### config.mk
export PLATFORM = asap7
export DESIGN_NAME = dca_lsu_outstanding_tracker
export DESIGN_NICKNAME = d
export VERILOG_FILES = /design/src/rtl/dca_lsu_outstanding_tracker_pkg.sv /design/src/rtl/dca_tag_fifo.sv /design/src/rtl/dca_lsu_outstanding_tracker.sv
export SDC_FILE = /design/constraint.sdc
export NUM_CORES = 1
export LEC_CHECK = 0
export BUFFER_PORTS_ARGS = -buffer_cell BUFx4_ASAP7_75t_R
export CAP_MARGIN = 40
export CORE_MARGIN = 1
export CORE_UTILIZATION = 47
export CORNER = WC
export CTS_BUF_LIST = BUFx4_ASAP7_75t_R BUFx8_ASAP7_75t_R BUFx16f_ASAP7_75t_R
export DETAILED_ROUTE_END_ITERATION = 8
export PLACE_DENSITY = 0.93
export SETUP_SLACK_MARGIN = 50.0
export SYNTH_ARGS = -nofsm -noshare
export SYNTH_HDL_FRONTEND = slang
export SYNTH_SLANG_ARGS = --single-unit
### constraint.sdc
# times in ps, capacitances in fF
create_clock -name clk -period 710 [get_ports clk]
set_input_delay 71 -clock clk [delete_from_list [all_inputs] [get_ports clk]]
set_output_delay 71 -clock clk [all_outputs]
set_load 2 [all_outputs]
### src/rtl/dca_lsu_outstanding_tracker_pkg.sv
// Shared definitions for the DCA LSU outstanding-request tracker:
// the clog2 helper used to derive counter and pointer widths, plus bus defaults.
package dca_lsu_outstanding_tracker_pkg;

    localparam int DCA_DEPTH_DEFAULT     = 4;
    localparam int DCA_BW_TAG_DEFAULT    = 1;
    localparam int DCA_BW_RDATA_DEFAULT  = 32;
    localparam int DCA_BW_BURDEN_DEFAULT = 1;

    // Elaboration-time ceil(log2(value)); 0 and 1 both need 0 bits.
    function automatic int dcaClog2(input int value);
        int result;
        result = 0;
        while ((1 << result) < value) begin
            result = result + 1;
        end
        return result;
    endfunction

endpackage

### src/rtl/dca_tag_fifo.sv
// DEPTH x BW_TAG register FIFO holding the tag of every outstanding request.
// Callers never push when full or pop when empty; clear empties it in one cycle.
module dca_tag_fifo
    import dca_lsu_outstanding_tracker_pkg::*;
#(
    parameter int  DEPTH    = DCA_DEPTH_DEFAULT,
    parameter int  BW_TAG   = DCA_BW_TAG_DEFAULT,
    localparam int BW_COUNT = dcaClog2(DEPTH + 1),
    localparam int BW_PTR   = dcaClog2(DEPTH)
) (
    input  logic                clk,
    input  logic                rst,
    input  logic                clear_i,
    input  logic                push_i,
    input  logic                pop_i,
    input  logic [BW_TAG-1:0]   push_data_i,
    output logic [BW_TAG-1:0]   head_o,
    output logic [BW_COUNT-1:0] count_o
);

    logic [BW_TAG-1:0]   mem_q [DEPTH];
    logic [BW_PTR-1:0]   wr_ptr_q, wr_ptr_d;
    logic [BW_PTR-1:0]   rd_ptr_q, rd_ptr_d;
    logic [BW_COUNT-1:0] count_q, count_d;

    // DEPTH is a power of two, so pointer wrap is plain overflow.
    always_comb begin
        wr_ptr_d = wr_ptr_q;
        rd_ptr_d = rd_ptr_q;
        count_d  = count_q;
        if (clear_i) begin
            wr_ptr_d = '0;
            rd_ptr_d = '0;
            count_d  = '0;
        end else begin
            if (push_i) begin
                wr_ptr_d = wr_ptr_q + BW_PTR'(1);
            end
            if (pop_i) begin
                rd_ptr_d = rd_ptr_q + BW_PTR'(1);
            end
            case ({push_i, pop_i})
                2'b10:   count_d = count_q + BW_COUNT'(1);
                2'b01:   count_d = count_q - BW_COUNT'(1);
                default: count_d = count_q;
            endcase
        end
    end

    always_ff @(posedge clk or posedge rst) begin
        if (rst) begin
            wr_ptr_q <= '0;
            rd_ptr_q <= '0;
            count_q  <= '0;
        end else begin
            wr_ptr_q <= wr_ptr_d;
            rd_ptr_q <= rd_ptr_d;
            count_q  <= count_d;
        end
    end

    // Storage needs no reset: entries are only read while count says they are live.
    always_ff @(posedge clk) begin
        if (push_i && !clear_i) begin
            mem_q[wr_ptr_q] <= push_data_i;
        end
    end

    assign head_o  = mem_q[rd_ptr_q];
    assign count_o = count_q;

endmodule

### src/rtl/dca_lsu_outstanding_tracker.sv
// Outstanding-request tracker between the LSU and the LPI response channel.
// Define DCA_OUTSTANDING_CHECK_EN to add the sticky err_o response checker.
module dca_lsu_outstanding_tracker
    import dca_lsu_outstanding_tracker_pkg::*;
#(
    parameter int  DEPTH     = DCA_DEPTH_DEFAULT,
    parameter int  BW_TAG    = DCA_BW_TAG_DEFAULT,
    parameter int  BW_RDATA  = DCA_BW_RDATA_DEFAULT,
    parameter int  BW_BURDEN = DCA_BW_BURDEN_DEFAULT,
    localparam int BW_COUNT  = dcaClog2(DEPTH + 1)
) (
    input  logic                 clk,
    input  logic                 rst,
    input  logic                 clear_i,
    input  logic                 enable_i,
    input  logic                 stall_i,
    input  logic                 issue_valid_i,
    output logic                 issue_ready_o,
    input  logic [BW_TAG-1:0]    issue_tag_i,
    input  logic                 resp_valid_i,
    output logic                 resp_ready_o,
    input  logic [BW_RDATA-1:0]  resp_data_i,
    output logic                 resp_fire_o,
    output logic [BW_BURDEN-1:0] resp_fire_burden_o,
    output logic [BW_TAG-1:0]    resp_tag_o,
    output logic                 pending_o,
    output logic                 full_o,
    output logic [BW_COUNT-1:0]  count_o
`ifdef DCA_OUTSTANDING_CHECK_EN
    ,
    output logic                 err_o
`endif
);

    logic                 issue_fire;
    logic                 resp_fire;
    logic [BW_BURDEN-1:0] burden;
    logic [BW_TAG-1:0]    head_tag;
    logic [BW_COUNT-1:0]  count;
    logic                 pending;
    logic                 full;
    logic                 unused_resp_data;

    // Ready gating keeps the FIFO from overflowing or underflowing, so it needs no guards.
    dca_tag_fifo #(
        .DEPTH  (DEPTH),
        .BW_TAG (BW_TAG)
    ) u_tag_fifo (
        .clk         (clk),
        .rst         (rst),
        .clear_i     (clear_i),
        .push_i      (issue_fire),
        .pop_i       (resp_fire),
        .push_data_i (issue_tag_i),
        .head_o      (head_tag),
        .count_o     (count)
    );

    assign pending = (count != '0);
    assign full    = (count == BW_COUNT'(DEPTH));

    assign issue_ready_o = enable_i & ~clear_i & ~full;
    assign resp_ready_o  = enable_i & ~clear_i & ~stall_i & pending;
    assign issue_fire    = issue_valid_i & issue_ready_o;
    assign resp_fire     = resp_valid_i & resp_ready_o;

    assign burden             = resp_data_i[BW_RDATA-1 -: BW_BURDEN];
    assign resp_fire_o        = resp_fire;
    assign resp_fire_burden_o = resp_fire ? burden : '0;
    assign resp_tag_o         = head_tag;
    assign pending_o          = pending;
    assign full_o             = full;
    assign count_o            = count;

    // Only the burden MSBs of the response payload matter to the tracker.
    assign unused_resp_data = ^resp_data_i;

`ifdef DCA_OUTSTANDING_CHECK_EN
    logic err_q, err_d;
    logic unexpected_resp;
    logic tag_mismatch;

    assign unexpected_resp = resp_valid_i & enable_i & ~stall_i & ~pending;
    assign tag_mismatch    = resp_fire & (burden != head_tag[BW_BURDEN-1:0]);

    always_comb begin
        err_d = err_q;
        if (clear_i) begin
            err_d = 1'b0;
        end else if (unexpected_resp || tag_mismatch) begin
            err_d = 1'b1;
        end
    end

    always_ff @(posedge clk or posedge rst) begin
        if (rst) begin
            err_q <= 1'b0;
        end else begin
            err_q <= err_d;
        end
    end

    assign err_o = err_q;
`endif

endmodule
==> Word level (Yosys, flattened, before mapping) <==
Memory sizes are Yosys's and may differ from the RTL's.
Index checks and enable logic that the tools add are counted.
{ "word_totals": {"ram_bits": 4, "word_cells": 35, "regBits": 7, "n_memories": 1} }
{ "classes": {"n_eq_ne": 3, "addsub": 4, "n_mux": 9, "n_reduce_logical": 6, "bitwise_logic": 9} }
{ "memory_table": {"columns": ["memory", "words", "width", "read_ports", "rd_clocked_by_memory_dff", "write_ports", "line_no", "rtl"], "rows": [
  ["u_tag_fifo.mem_q", 4, 1, 1, 0, 1, "dca_tag_fifo.sv:21", "logic [BW_TAG-1:0] mem_q [DEPTH];"]
]} }
{ "ops": {"columns": ["op", "count"], "rows": [
  ["2-bit 2-to-1 mux", 4],
  ["1-bit AND", 6],
  ["3-bit case mux with 2 select lines", 1],
  ["3-bit nonzero test", 2],
  ["2-bit by 1-bit adder with 2-bit output (second input constant)", 2],
  ["2-bit nonzero test", 2],
  ["3-bit by 1-bit adder with 3-bit output (second input constant)", 1],
  ["3-bit == test (second input constant)", 1],
  ["1-bit 2-to-1 mux", 3],
  ["3-bit 2-to-1 mux", 1],
  ["1-bit NOT", 3],
  ["3-bit by 1-bit subtractor with 3-bit output (second input constant)", 1],
  ["2-bit by 1-bit == test with 1-bit output (second input constant)", 1],
  ["2-bit == test (second input constant)", 1],
  ["1-bit logical AND", 1],
  ["1-bit logical NOT", 1]
]} }

==> Logic depth before layout (Yosys ltp) <==
Gate-level depths: netlist of the first run.
{ "logic_depth": {"ltp_word": 8, "ltp_mapped": 7, "mapped_depth_nobuf": 6} }

==> By module <==
Synthesis of the first run repeated with hierarchy kept, for this count alone.
{ "unflattened": {"hier_cells": 77, "hier_area_um2": 9.827} }
{ "by_module_without_submodules": {"columns": ["mod", "instances", "area_each_um2", "seq_area_each_um2", "cells_per_inst"], "rows": [
  ["dca_tag_fifo", 1, 8.835, 3.820, 65],
  ["dca_lsu_outstanding_tracker", 1, 0.991, 0.000, 12]
]} }

==> Worst setup path before layout of the first run <==
OpenSTA, ideal clock, no wires.
{ "synth_timing": {"path_kind": "register to register", "startpoint": "register u_tag_fifo.count_q[1] (netlist: u_tag_fifo.count_o[1])", "endpoint": "register u_tag_fifo.count_q[2] (netlist: u_tag_fifo.count_o[2])", "t_required_ps": 673.8, "slack_ps": 335.2, "stages_incl_launch_ff": 7, "arrival_time_ps": 338.6, "period_less_slack_ps": 374.8, "path_cell_list": "DFFASRHQNx1 -> AND2x4 -> AO211x2 -> INVx5 -> AND2x2 -> AO21x1 -> AND4x2"} }
{ "synth_via": {"elab_chain_len": 7} }
{ "synth_rtl": {"columns": ["item", "line_no", "rtl"], "rows": [
  ["from (decl)", "dca_tag_fifo.sv:24", "logic [BW_COUNT-1:0] count_q, count_d;"],
  ["from (signal assigned)", "dca_tag_fifo.sv:58", "count_q <= count_d;"],
  ["3-bit == test *", "dca_lsu_outstanding_tracker.sv:60", "assign full = (count == BW_COUNT'(DEPTH));"],
  ["1-bit NOT *", "dca_lsu_outstanding_tracker.sv:62", "assign issue_ready_o = enable_i & ~clear_i & ~full;"],
  ["1-bit AND *", "dca_lsu_outstanding_tracker.sv:62", null],
  ["named net issue_ready_o", "dca_lsu_outstanding_tracker.sv:18", "output logic issue_ready_o,"],
  ["1-bit AND *", "dca_lsu_outstanding_tracker.sv:64", "assign issue_fire = issue_valid_i & issue_ready_o;"],
  ["2-bit by 1-bit == test with 1-bit output or 2-bit == test (tied branches)", "dca_tag_fifo.sv:42", "case ({push_i, pop_i})"],
  ["3-bit case mux with 2 select lines", "dca_tag_fifo.sv:42", null],
  ["3-bit 2-to-1 mux", "dca_tag_fifo.sv:31", "if (clear_i) begin"]
]} }
The timed path passes the listed nets; every way through them passes the cells marked *.
A chain may end at the register's enable or synchronous reset.

==> Worst setup path in the final report of the first run <==
{ "layout_timing": {"startpoint": "register u_tag_fifo.count_q[0] (netlist: u_tag_fifo.count_o[0])", "endpoint": "output port resp_fire_o"} }
{ "layout_via": {"elab_chain_len": 3} }
{ "layout_rtl": {"columns": ["item", "line_no", "rtl"], "rows": [
  ["3-bit nonzero test", "dca_lsu_outstanding_tracker.sv:59", "assign pending = (count != '0);"],
  ["1-bit AND", "dca_lsu_outstanding_tracker.sv:63", "assign resp_ready_o = enable_i & ~clear_i & ~stall_i & pending;"],
  ["1-bit AND", "dca_lsu_outstanding_tracker.sv:65", "assign resp_fire = resp_valid_i & resp_ready_o;"],
  ["to (decl)", "dca_lsu_outstanding_tracker.sv:23", "output logic resp_fire_o,"]
]} }
Every way passes these cells.

==> summary.txt, run 1 <==
count of endpoints failing setup in the final report - 0
Root Buffer - BUFx4_ASAP7_75t_R
Die Outline Area - 45.54 um^2
y dimension of the die - 6.748 um
instance count after placement with tap cells included - 141
post-detail-place hpwl - 159.2 um
biggest area consumer among synthesized cells - DFFASRHQNx1_ASAP7_75t_R
sum of overflow across all layers after global routing - 0
clock latency reported for the late side of the worst-skew pair - 68 ps
smallest setup slack after layout - 239.0 ps
Setup TNS Final - 0 ps
post-CTS resize count - 0
final hold viol count - 0
Worst Skew - 2.420 ps
Filler Cell Count - 116
standard-cell rows - 17
finished layout cell area - 13.95 um^2
nets - 152
Commonest cells post-synth - INVx1_ASAP7_75t_R, NAND2x1_ASAP7_75t_R, AO21x1_ASAP7_75t_R, DFFASRHQNx1_ASAP7_75t_R
per-cell routed wire length - 1.359 um
Post-CTS Hold Buffers - 0
Inserted Clock Buffers - 3
maximum buffer depth of the clock tree - 2
post-route worst hold slack - 31.26 ps
Max-Slew Margin vs Limit - 58.59%
first-pass GRT wire length - 324 um
post-detailed-route count of antenna-violating nets - 0
final total power - 0.03481 mW
required time of the critical path - 639 ps
global routing usage summed across all routing layers - 5.859%
number of flip-flops and latches in the synthesized netlist - 11
maximum number of pins on one net before global-route repair - 10
wl on M2 - 63 um
number of violations reported at the end of detailed-routing iteration 0 - 5
Lkg Pwr - 179.6 nW
drt total wl - 197 um
depth of the CTS H-tree - 1
cells after synthesis - 84
critical path data arrival time - 400 ps
clock tree from TritonCTS - done
Non-Filler Instances - 145
Initial DRT Pass Iterations - 3
status - finished, final reports clean
global placer's final weighted congestion - 0.4668
library cells used by synthesis - 29
cell area after technology mapping - 10.60 um^2
unrepaired setup endpoints after global routing - no
Max IR drop VDD - 0.9910 mV
nature of the critical path startpoint - flop
max-slew violation count - 0
period utilization - 66.34%
max-capacitance violation count - 0
detailed-route via count - 799
number of buffer cells added on primary ports - 18
Highest Signal Layer - M5
count of inserted antenna diode cells - 0
number of global-route vias before repair - 830
worst slack at placement - 298.0 ps
number of primary I/O pins - 50
number of post-CTS setup repair buffers - 0
Detail Route M3 WL - 105 um
number of vias per cell - 5.510
endpoint type of the worst setup path - output port
clock net sink count - 11
type of the worst setup path - flop to output port
dominant cells by area after synthesis - DFFASRHQNx1_ASAP7_75t_R, DFFHQNx1_ASAP7_75t_R, NAND2x1_ASAP7_75t_R, AO21x1_ASAP7_75t_R, INVx1_ASAP7_75t_R
critical path fanouts, max - 9
proportion of layout cells with a drive suffix above 1 - 39.64%
syn avg cell area - 0.1262 um^2
power per unit of standard cell area - 2495 nW/um^2
top-area cell type share of the netlist area - 25.03%
final critical path time including I/O delays and setup - 471.0 ps
P&R area growth vs syn - 31.63%
async set or reset register ratio after synthesis - 63.64%
Synth Flop Type - DFFASRHQNx1_ASAP7_75t_R
number of remaining DRC errors - 0
Core Region - 21.56 um^2
most repeated cell in the gate-level netlist after synthesis - INVx1_ASAP7_75t_R
slew at the pin closest to its max-slew limit - 132.5 ps
routed length on M4 - 13 um
Util after Layout - 64.71%
clock edge transition at the registers on the reported setup and hold paths - 24 ps
instance area after placement - 13.54 um^2
Horiz. Die Dim - 6.748 um
sequential-to-total area share from yosys stat - 36.04%
Starting Density - 49.16%
Syn. warnings - 1
kind of path behind the tightest hold check - input port to async pin
f_max - 2.123 GHz
## path summary, 6_finish.rpt
path,endpoint,slack [ps],depth (start not counted),from
max,resp_fire_o,239,5,u_tag_fifo.count_o[0]$_DFFE_PP0P_
min,u_tag_fifo.rd_ptr_q[0]$_DFFE_PP0P_,31,2,rst
max reg2reg,u_tag_fifo.count_o[2]$_DFFE_PP0P_,296,6,u_tag_fifo.count_o[0]$_DFFE_PP0P_
min reg2reg,u_tag_fifo.mem_q[3]$_DFFE_PP_,99,2,u_tag_fifo.mem_q[3]$_DFFE_PP_
max in group asynchronous,u_tag_fifo.wr_ptr_q[0]$_DFFE_PP0P_,654,2,rst
min in group clk,u_tag_fifo.mem_q[1]$_DFFE_PP_,51,2,issue_tag_i
## where the power goes
group	total (mW)	leakage (nW)	internal, mW	switching [mW]
Sequential	0.0136	25.8	0.0123	0.00122
Combinational	0.00861	147	0.00469	0.00377
Clock	0.0126	6.60	0.00786	0.00474
## critical path, stage by stage, from the launching register on
cell	delay, ps
DFFASRHQNx1_ASAP7_75t_R	141
AND2x4_ASAP7_75t_R	58
NAND2x1_ASAP7_75t_R	40
NAND2x2_ASAP7_75t_R	31
INVx3_ASAP7_75t_R	20
BUFx4_ASAP7_75t_R	38
## placed cells by master, fill, tap and decap left out
cell	netlist	routed
INVx2_ASAP7_75t_R	1	1
AND4x2_ASAP7_75t_R	2	2
BUFx4_ASAP7_75t_R	0	22
AO221x1_ASAP7_75t_R	1	1
XNOR2x2_ASAP7_75t_R	2	2
OA211x2_ASAP7_75t_R	1	1
NAND2x1_ASAP7_75t_R	8	8
TIEHIx1_ASAP7_75t_R	1	7
OR5x1_ASAP7_75t_R	1	1
AO211x2_ASAP7_75t_R	1	1
AND4x1_ASAP7_75t_R	3	3
DFFHQNx1_ASAP7_75t_R	4	4
AND2x4_ASAP7_75t_R	1	1
AND3x1_ASAP7_75t_R	4	4
AO21x1_ASAP7_75t_R	7	7
NOR2x1_ASAP7_75t_R	5	5
DFFASRHQNx1_ASAP7_75t_R	7	7
INVx5_ASAP7_75t_R	1	1
OR4x1_ASAP7_75t_R	2	2
XNOR2x1_ASAP7_75t_R	1	1
INVx3_ASAP7_75t_R	1	1
AO21x2_ASAP7_75t_R	1	1
OA21x2_ASAP7_75t_R	4	4
AND2x2_ASAP7_75t_R	5	5
OR3x1_ASAP7_75t_R	3	3
INVx1_ASAP7_75t_R	12	12
NAND2x2_ASAP7_75t_R	2	2
OAI21x1_ASAP7_75t_R	1	1
AOI21x1_ASAP7_75t_R	1	1
## logic make-up (layout without fill, tap and decap cells)
kind of cell           count (synthesis)  after routing  synth area share [%]
AO/OA/AOI/OAI                         17             17                 17.47
XOR/XNOR                               3              3                 4.677
buffers and inverters                 16             37                 8.528
flip-flops                            11             11                 36.04
other                                  1              7                0.4127
AND/OR/NAND/NOR                       36             36                 32.87
## final cells by class
| type | count | area [um^2] | share of cell area [%] |
|---|---|---|---|
| Sequential cell | 11 | 3.820 | 27.38 |
| Multi-Input combinational cell | 56 | 5.832 | 41.80 |
| Clock buffer | 4 | 0.4082 | 2.926 |
| Tap cell | 34 | 0.9914 | 7.106 |
| Tie cell | 7 | 0.3062 | 2.194 |
| Timing Repair Buffer | 18 | 1.837 | 13.17 |
| Inverter | 15 | 0.7582 | 5.434 |
## layer usage
layer	vias up	track usage, %
M6	0	0
M5	0	3.842
M3	37	12.09
M7	-	0
M2	418	11.01
M4	19	1.829
M1	325	-
## flip-flops by register name, summed over array words and instances, names as in the netlist
register / cells
u_tag_fifo.rd_ptr_q: 2
u_tag_fifo.count_o: 3
u_tag_fifo.wr_ptr_q: 2
u_tag_fifo.mem_q: 4
Power figures use the tool's default switching activity.
==> inputs of run 2 (changes only) <==
- CORE_UTILIZATION: 47 -> 44
- PLACE_DENSITY: 0.93 -> 0.89
- clock period: 710 -> 480 ps (I/O delays scaled with it)
==> run 2 against run 1 <==
  * Register-to-register slack worse by 180 ps
  * Via count increased by 4.8%
  * First-iteration DRC count increased by 100%
  * Largest power group unchanged
  * Critical path depth is the same
  * Cell count rose by 2.1%
  * Clock skew decreased by 0.15 ps
  * Critical endpoint unchanged
  * Wire length down 6.1%
  * Sequential share of layout area fell by 0.42 points
  * Clock power increased by 47%
  * Die area up 4.8%
  * Clock-buffer cell count stayed put
  * Largest cell class unchanged
  * Hold slack got worse by 21 ps
==> summary.txt, run 2 (synthesis results as in run 1) <==
standard-cell rows - 17
Inserted Clock Buffers - 3
post-detailed-route count of antenna-violating nets - 0
CP max-delay cell - DFFASRHQNx1_ASAP7_75t_R
global routing usage summed across all routing layers - 5.095%
per-cell routed wire length - 1.250 um
commonest cells after routing, fill and taps aside - BUFx4_ASAP7_75t_R, INVx1_ASAP7_75t_R, NAND2x1_ASAP7_75t_R
total area of multi-input combinational cells - 5.832 um^2
Starting Density - 47.52%
global placer's final weighted congestion - 0.4766
nets - 155
critical path fanouts, max - 4
routed length on M4 - 12 um
y dimension of the die - 6.908 um
number of global-route vias before repair - 804
Top reg by flops - u_tag_fifo.mem_q
Die Outline Area - 47.72 um^2
commonest non-fill, non-tap cell in the layout - BUFx4_ASAP7_75t_R
period utilization - 83.19%
Detail Route M3 WL - 95 um
number of buffer cells added on primary ports - 18
instance count after placement with tap cells included - 142
maximum number of pins on one net before global-route repair - 10
number of vias per cell - 5.655
flop2flop setup slack - 114 ps
unrepaired setup endpoints after global routing - no
Worst Skew - 2.268 ps
Lkg Pwr - 183.8 nW
Largest register FFs - 4
critical path data arrival time - 351 ps
count of endpoints failing setup in the final report - 0
wl on M2 - 66 um
final hold viol count - 0
FF-to-FF End - u_tag_fifo.count_o[2]$_DFFE_PP0P_
number of remaining DRC errors - 0
final critical path time including I/O delays and setup - 399.3 ps
power per unit of standard cell area - 3621 nW/um^2
required time of the critical path - 432 ps
sum of overflow across all layers after global routing - 0
post-route worst hold slack - 10.46 ps
Initial DRT Pass Iterations - 2
count of inserted antenna diode cells - 0
max-slew violation count - 0
clock tree from TritonCTS - done
nature of the critical path startpoint - flop
maximum buffer depth of the clock tree - 2
Core Region - 22.31 um^2
number of violations reported at the end of detailed-routing iteration 0 - 10
endpoint type of the worst setup path - output port
Non-Filler Instances - 148
footprint of the flip-flops and latches - 3.820 um^2
clock latency reported for the late side of the worst-skew pair - 68 ps
Root Buffer - BUFx4_ASAP7_75t_R
clock edge transition at the registers on the reported setup and hold paths - 23 ps
depth of the CTS H-tree - 1
r2r startpoint - u_tag_fifo.count_o[2]$_DFFE_PP0P_
post-CTS resize count - 0
f_max - 2.504 GHz
drt total wl - 185 um
status - finished, final reports clean
post-detail-place hpwl - 151.5 um
number of primary I/O pins - 50
maximum cell stage delay along the critical path - 109 ps
worst-case reg-to-reg path depth - 6
clock net sink count - 11
Horiz. Die Dim - 6.908 um
Setup TNS Final - 0 ps
Max IR drop VDD - 2.357 mV
detailed-route via count - 837
Filler Cell Count - 103
slew at the pin closest to its max-slew limit - 96.65 ps
proportion of layout cells with a drive suffix above 1 - 41.23%
first-pass GRT wire length - 330 um
Max-Slew Margin vs Limit - 69.80%
max-capacitance violation count - 0
kind of path behind the tightest hold check - input port to async pin
type of the worst setup path - flop to output port
crit path cell chain - AND2x4, NAND2x1, NAND2x2, INVx3, BUFx4
P&R area growth vs syn - 33.70%
-- run 2: cell types whose count changed in the layout (fill, tap and decap cells not counted) --
cell               previous run  this run
BUFx2_ASAP7_75t_R             0         3
-- run 2: worst max-delay path: cells and delay by family (launching register included) --
family	cells	cell delay, ps
buf+inv	2	59
simple gates	3	115
flops	1	109
-- run 2: layout make-up --
cell class	instances	share of cell area, %
well taps	34	6.996
repair buffers	21	14.51
multi-input cells	56	41.15
tie cells	7	2.160
flip-flops and latches	11	26.95
clock buffers	4	2.881
inverters	15	5.350
-- run 2: power breakdown --
group	total, mW	switching, mW	internal, mW
Combinational	0.0131	0.00588	0.00707
Clock	0.0185	0.00685	0.0116
Sequential	0.0197	0.00145	0.0183
Total	0.0513	0.0142	0.0370
-- run 2: worst max-delay path by stage --
stage | startpoint | slack [ps] | end
2_1_floorplan | u_tag_fifo.count_o[1]$_DFFE_PP0P_ | 105 | u_tag_fifo.count_o[2]$_DFFE_PP0P_
3_3_place_gp | u_tag_fifo.count_o[1]$_DFFE_PP0P_ | 97 | u_tag_fifo.count_o[2]$_DFFE_PP0P_
3_5_place_dp | u_tag_fifo.count_o[1]$_DFFE_PP0P_ | 90 | u_tag_fifo.count_o[2]$_DFFE_PP0P_
4_1_cts | u_tag_fifo.count_o[1]$_DFFE_PP0P_ | 59 | resp_fire_o
5_1_grt | u_tag_fifo.count_o[1]$_DFFE_PP0P_ | 69 | resp_fire_o
6_report | u_tag_fifo.count_o[1]$_DFFE_PP0P_ | 81 | resp_fire_o
-- run 2: through the flow --
| stage | instance area, um^2 | power (mW) | util, % | setup WS [ps] |
|---|---|---|---|---|
| 6_report | 14.17 | 0.05131 | 63.53 | 80.67 |
| 5_1_grt | 14.17 | 0.05307 | 63.53 | 68.64 |
| 4_1_cts | 14.03 | 0.05148 | 62.88 | 59.48 |
| 3_5_place_dp | 13.62 | 0.03321 | 61.05 | 90.24 |
| 3_3_place_gp | 13.62 | 0.03293 | 61.05 | 96.53 |
| 2_1_floorplan | 10.86 | 0.02924 | - | 105.2 |
-- run 2: timing repair --
item	in CTS	in global routing
hold buffers	0	0
setup buffers	0	2
hold endpoints to repair	0	0
setup endpoints to repair	0	1
-- run 2: per-layer routing --
| metal | track usage [%] | part of all wire [%] |
|---|---|---|
| M7 | 0 | 0 |
| M3 | 10.01 | 51 |
| M2 | 10.66 | 36 |
| M6 | 0 | 0 |
| M4 | 1.887 | 6.5 |
| M5 | 2.364 | 5.9 |
==> inputs of run 3 (changes only) <==
- CORE_UTILIZATION: 44 -> 40
- PLACE_DENSITY: 0.89 -> 0.86
- clock period: 480 -> 355 ps (I/O delays scaled with it)
==> run 3 against run 2 <==
  * The flow now finishes with violations (negative setup slack)
  * Worst setup slack lost 90 ps
  * First-iteration DRC count fell by 80%
  * Via count increased by 11%
  * Sequential cell count did not move
  * Clock skew grew 0.35 ps
  * Non-clock buffer count increased by 18
  * Power up 44%
  * Cell area increased by 16%
  * Combinational power increased by 63%
  * Sequential power up 36%
  * Wire length grew 37%
  * Hold slack improved by 5.2 ps
==> summary.txt, run 3 (synthesis results as in run 1) <==
Root Buffer - BUFx4_ASAP7_75t_R
nets - 173
endpoint type of the worst setup path - flop
detailed-route via count - 926
P&R area growth vs syn - 55.70%
maximum buffer depth of the clock tree - 2
Highest Signal Layer - M5
failing checks - negative setup slack
critical path fanouts, max - 7
CP max-delay cell - DFFASRHQNx1_ASAP7_75t_R
maximum cell stage delay along the critical path - 102 ps
clock power share - 34.9%
routed length on M4 - 18 um
switching share of power - 28.94%
flop2flop setup slack - -9 ps
sum of overflow across all layers after global routing - 0
worst slack at placement - 6.458 ps
global placer's final weighted congestion - 0.4579
Starting Density - 42.97%
first-pass GRT wire length - 385 um
period utilization - 102.6%
Detail Route M3 WL - 135 um
per-cell routed wire length - 1.506 um
Max IR drop VDD - 3.217 mV
total area of multi-input combinational cells - 6.007 um^2
Lkg Pwr - 255.4 nW
critical path data arrival time - 407 ps
relative contribution of sequential cells to total power - 36.2%
endpoint of the worst setup timing path - u_tag_fifo.count_o[0]$_DFFE_PP0P_
maximum number of pins on one net before global-route repair - 9
FF-to-FF End - u_tag_fifo.count_o[0]$_DFFE_PP0P_
min-delay src - issue_tag_i
combinational group share of total power - 28.9%
Initial DRT Pass Iterations - 2
gate family responsible for the most delay along the worst path - compound AO/OA/AOI/OAI gates
number of global-route vias before repair - 907
Psw - 0.02134 mW
instance area after placement - 14.10 um^2
cell-internal power - 0.05214 mW
global routing usage summed across all routing layers - 5.950%
startpoint of the most critical setup path - u_tag_fifo.count_o[1]$_DFFE_PP0P_
worst-case reg-to-reg path depth - 6
proportion of layout cells with a drive suffix above 1 - 51.52%
f_max - 2.747 GHz
clock tree from TritonCTS - done
type of the worst setup path - flop to flop
kind of path behind the tightest hold check - input port to flop
count of buffering cells on the critical path with inverters included - 1
count of endpoints failing setup in the final report - 6
number of remaining DRC errors - 0
finished layout cell area - 16.50 um^2
post-detailed-route count of antenna-violating nets - 0
depth of the CTS H-tree - 1
post-route worst hold slack - 15.63 ps
count of inserted antenna diode cells - 0
Die Outline Area - 51.08 um^2
r2r startpoint - u_tag_fifo.count_o[1]$_DFFE_PP0P_
number of vias per cell - 5.512
Max-Slew Margin vs Limit - 68.75%
y dimension of the die - 7.147 um
slew at the pin closest to its max-slew limit - 100.0 ps
Filler Cell Count - 110
post-detail-place hpwl - 158.3 um
Horiz. Die Dim - 7.147 um
final hold viol count - 0
required time of the critical path - 398 ps
power per unit of standard cell area - 4467 nW/um^2
number of primary I/O pins - 50
drt total wl - 253 um
footprint of the flip-flops and latches - 3.820 um^2
clock edge transition at the registers on the reported setup and hold paths - 25 ps
max-slew violation count - 0
Worst Skew - 2.623 ps
commonest non-fill, non-tap cell in the layout - BUFx4_ASAP7_75t_R
status - finished with violations
wl on M2 - 85 um
clock net sink count - 11
nature of the critical path startpoint - flop
Largest register FFs - 4
number of violations reported at the end of detailed-routing iteration 0 - 2
standard-cell rows - 18
clock latency reported for the late side of the worst-skew pair - 69 ps
final critical path time including I/O delays and setup - 364.1 ps
number of buffer cells added on primary ports - 18
unrepaired setup endpoints after global routing - yes
Top reg by flops - u_tag_fifo.mem_q
smallest setup slack after layout - -9.099 ps
max-capacitance violation count - 0
Inserted Clock Buffers - 3
Core Region - 24.67 um^2
crit path cell chain - AND2x4, AO211x2, INVx5, AO21x1, AND4x1, AO21x2
Crit. path cell count - 6
commonest cells after routing, fill and taps aside - BUFx4_ASAP7_75t_R, BUFx6f_ASAP7_75t_R, INVx1_ASAP7_75t_R, BUFx2_ASAP7_75t_R
[run 3: changes by cell type in the layout (fill, tap and decap cells not counted), sizes merged]
cell and delta:
BUF +18
[run 3: how the worst min path moves through the flow]
stage                                             end  slack, ps  depth (start not counted)
floorplan           u_tag_fifo.count_o[0]$_DFFE_PP0P_         30                          1
global placement    u_tag_fifo.count_o[0]$_DFFE_PP0P_         75                          2
detailed placement  u_tag_fifo.count_o[0]$_DFFE_PP0P_         77                          2
CTS                     u_tag_fifo.mem_q[0]$_DFFE_PP_         16                          2
global route            u_tag_fifo.mem_q[1]$_DFFE_PP_         14                          2
finish                  u_tag_fifo.mem_q[1]$_DFFE_PP_         16                          2
[run 3: timing repair]
action	in CTS	in global routing
setup endpoints to repair	19	20
setup buffers	8	6
resized for setup	29	9
endpoints found under the hold margin	7	0
pin swaps	11	9
hold buffers	1	0
[run 3: layout make-up]
type	count	share of cell area (%)
clock buffer	4	2.473
inverter	15	4.947
multi-input combinational	56	36.40
sequential	11	23.14
tap	36	6.360
tie	7	1.855
timing repair buffer	39	24.82
[run 3: through the flow]
step | cells | setup TNS [ps] | total power, mW | util (%)
2_1_floorplan | 90 | -64.10 | 0.03958 | -
3_3_place_gp | 149 | 0 | 0.04484 | 57.15
3_5_place_dp | 149 | 0 | 0.04519 | 57.15
4_1_cts | 162 | -6.654 | 0.07206 | 64.18
5_1_grt | 168 | -60.31 | 0.07658 | 66.90
6_report | 168 | -23.30 | 0.07373 | 66.90
[run 3: metal layers]
layer	global-route usage (%)	vias up
M7	0	-
M6	0	0
M5	2.536	0
M4	2.399	19
M3	12.20	54
M2	11.93	486
M1	-	367
[run 3: power groups by stage]
stage / Combinational [mW] / Clock (mW) / Sequential (mW)
2_1_floorplan: 0.0125 / 0 / 0.0271
3_3_place_gp: 0.0177 / 0 / 0.0272
3_5_place_dp: 0.0179 / 0 / 0.0273
4_1_cts: 0.0200 / 0.0253 / 0.0267
5_1_grt: 0.0221 / 0.0277 / 0.0268
6_report: 0.0213 / 0.0257 / 0.0267
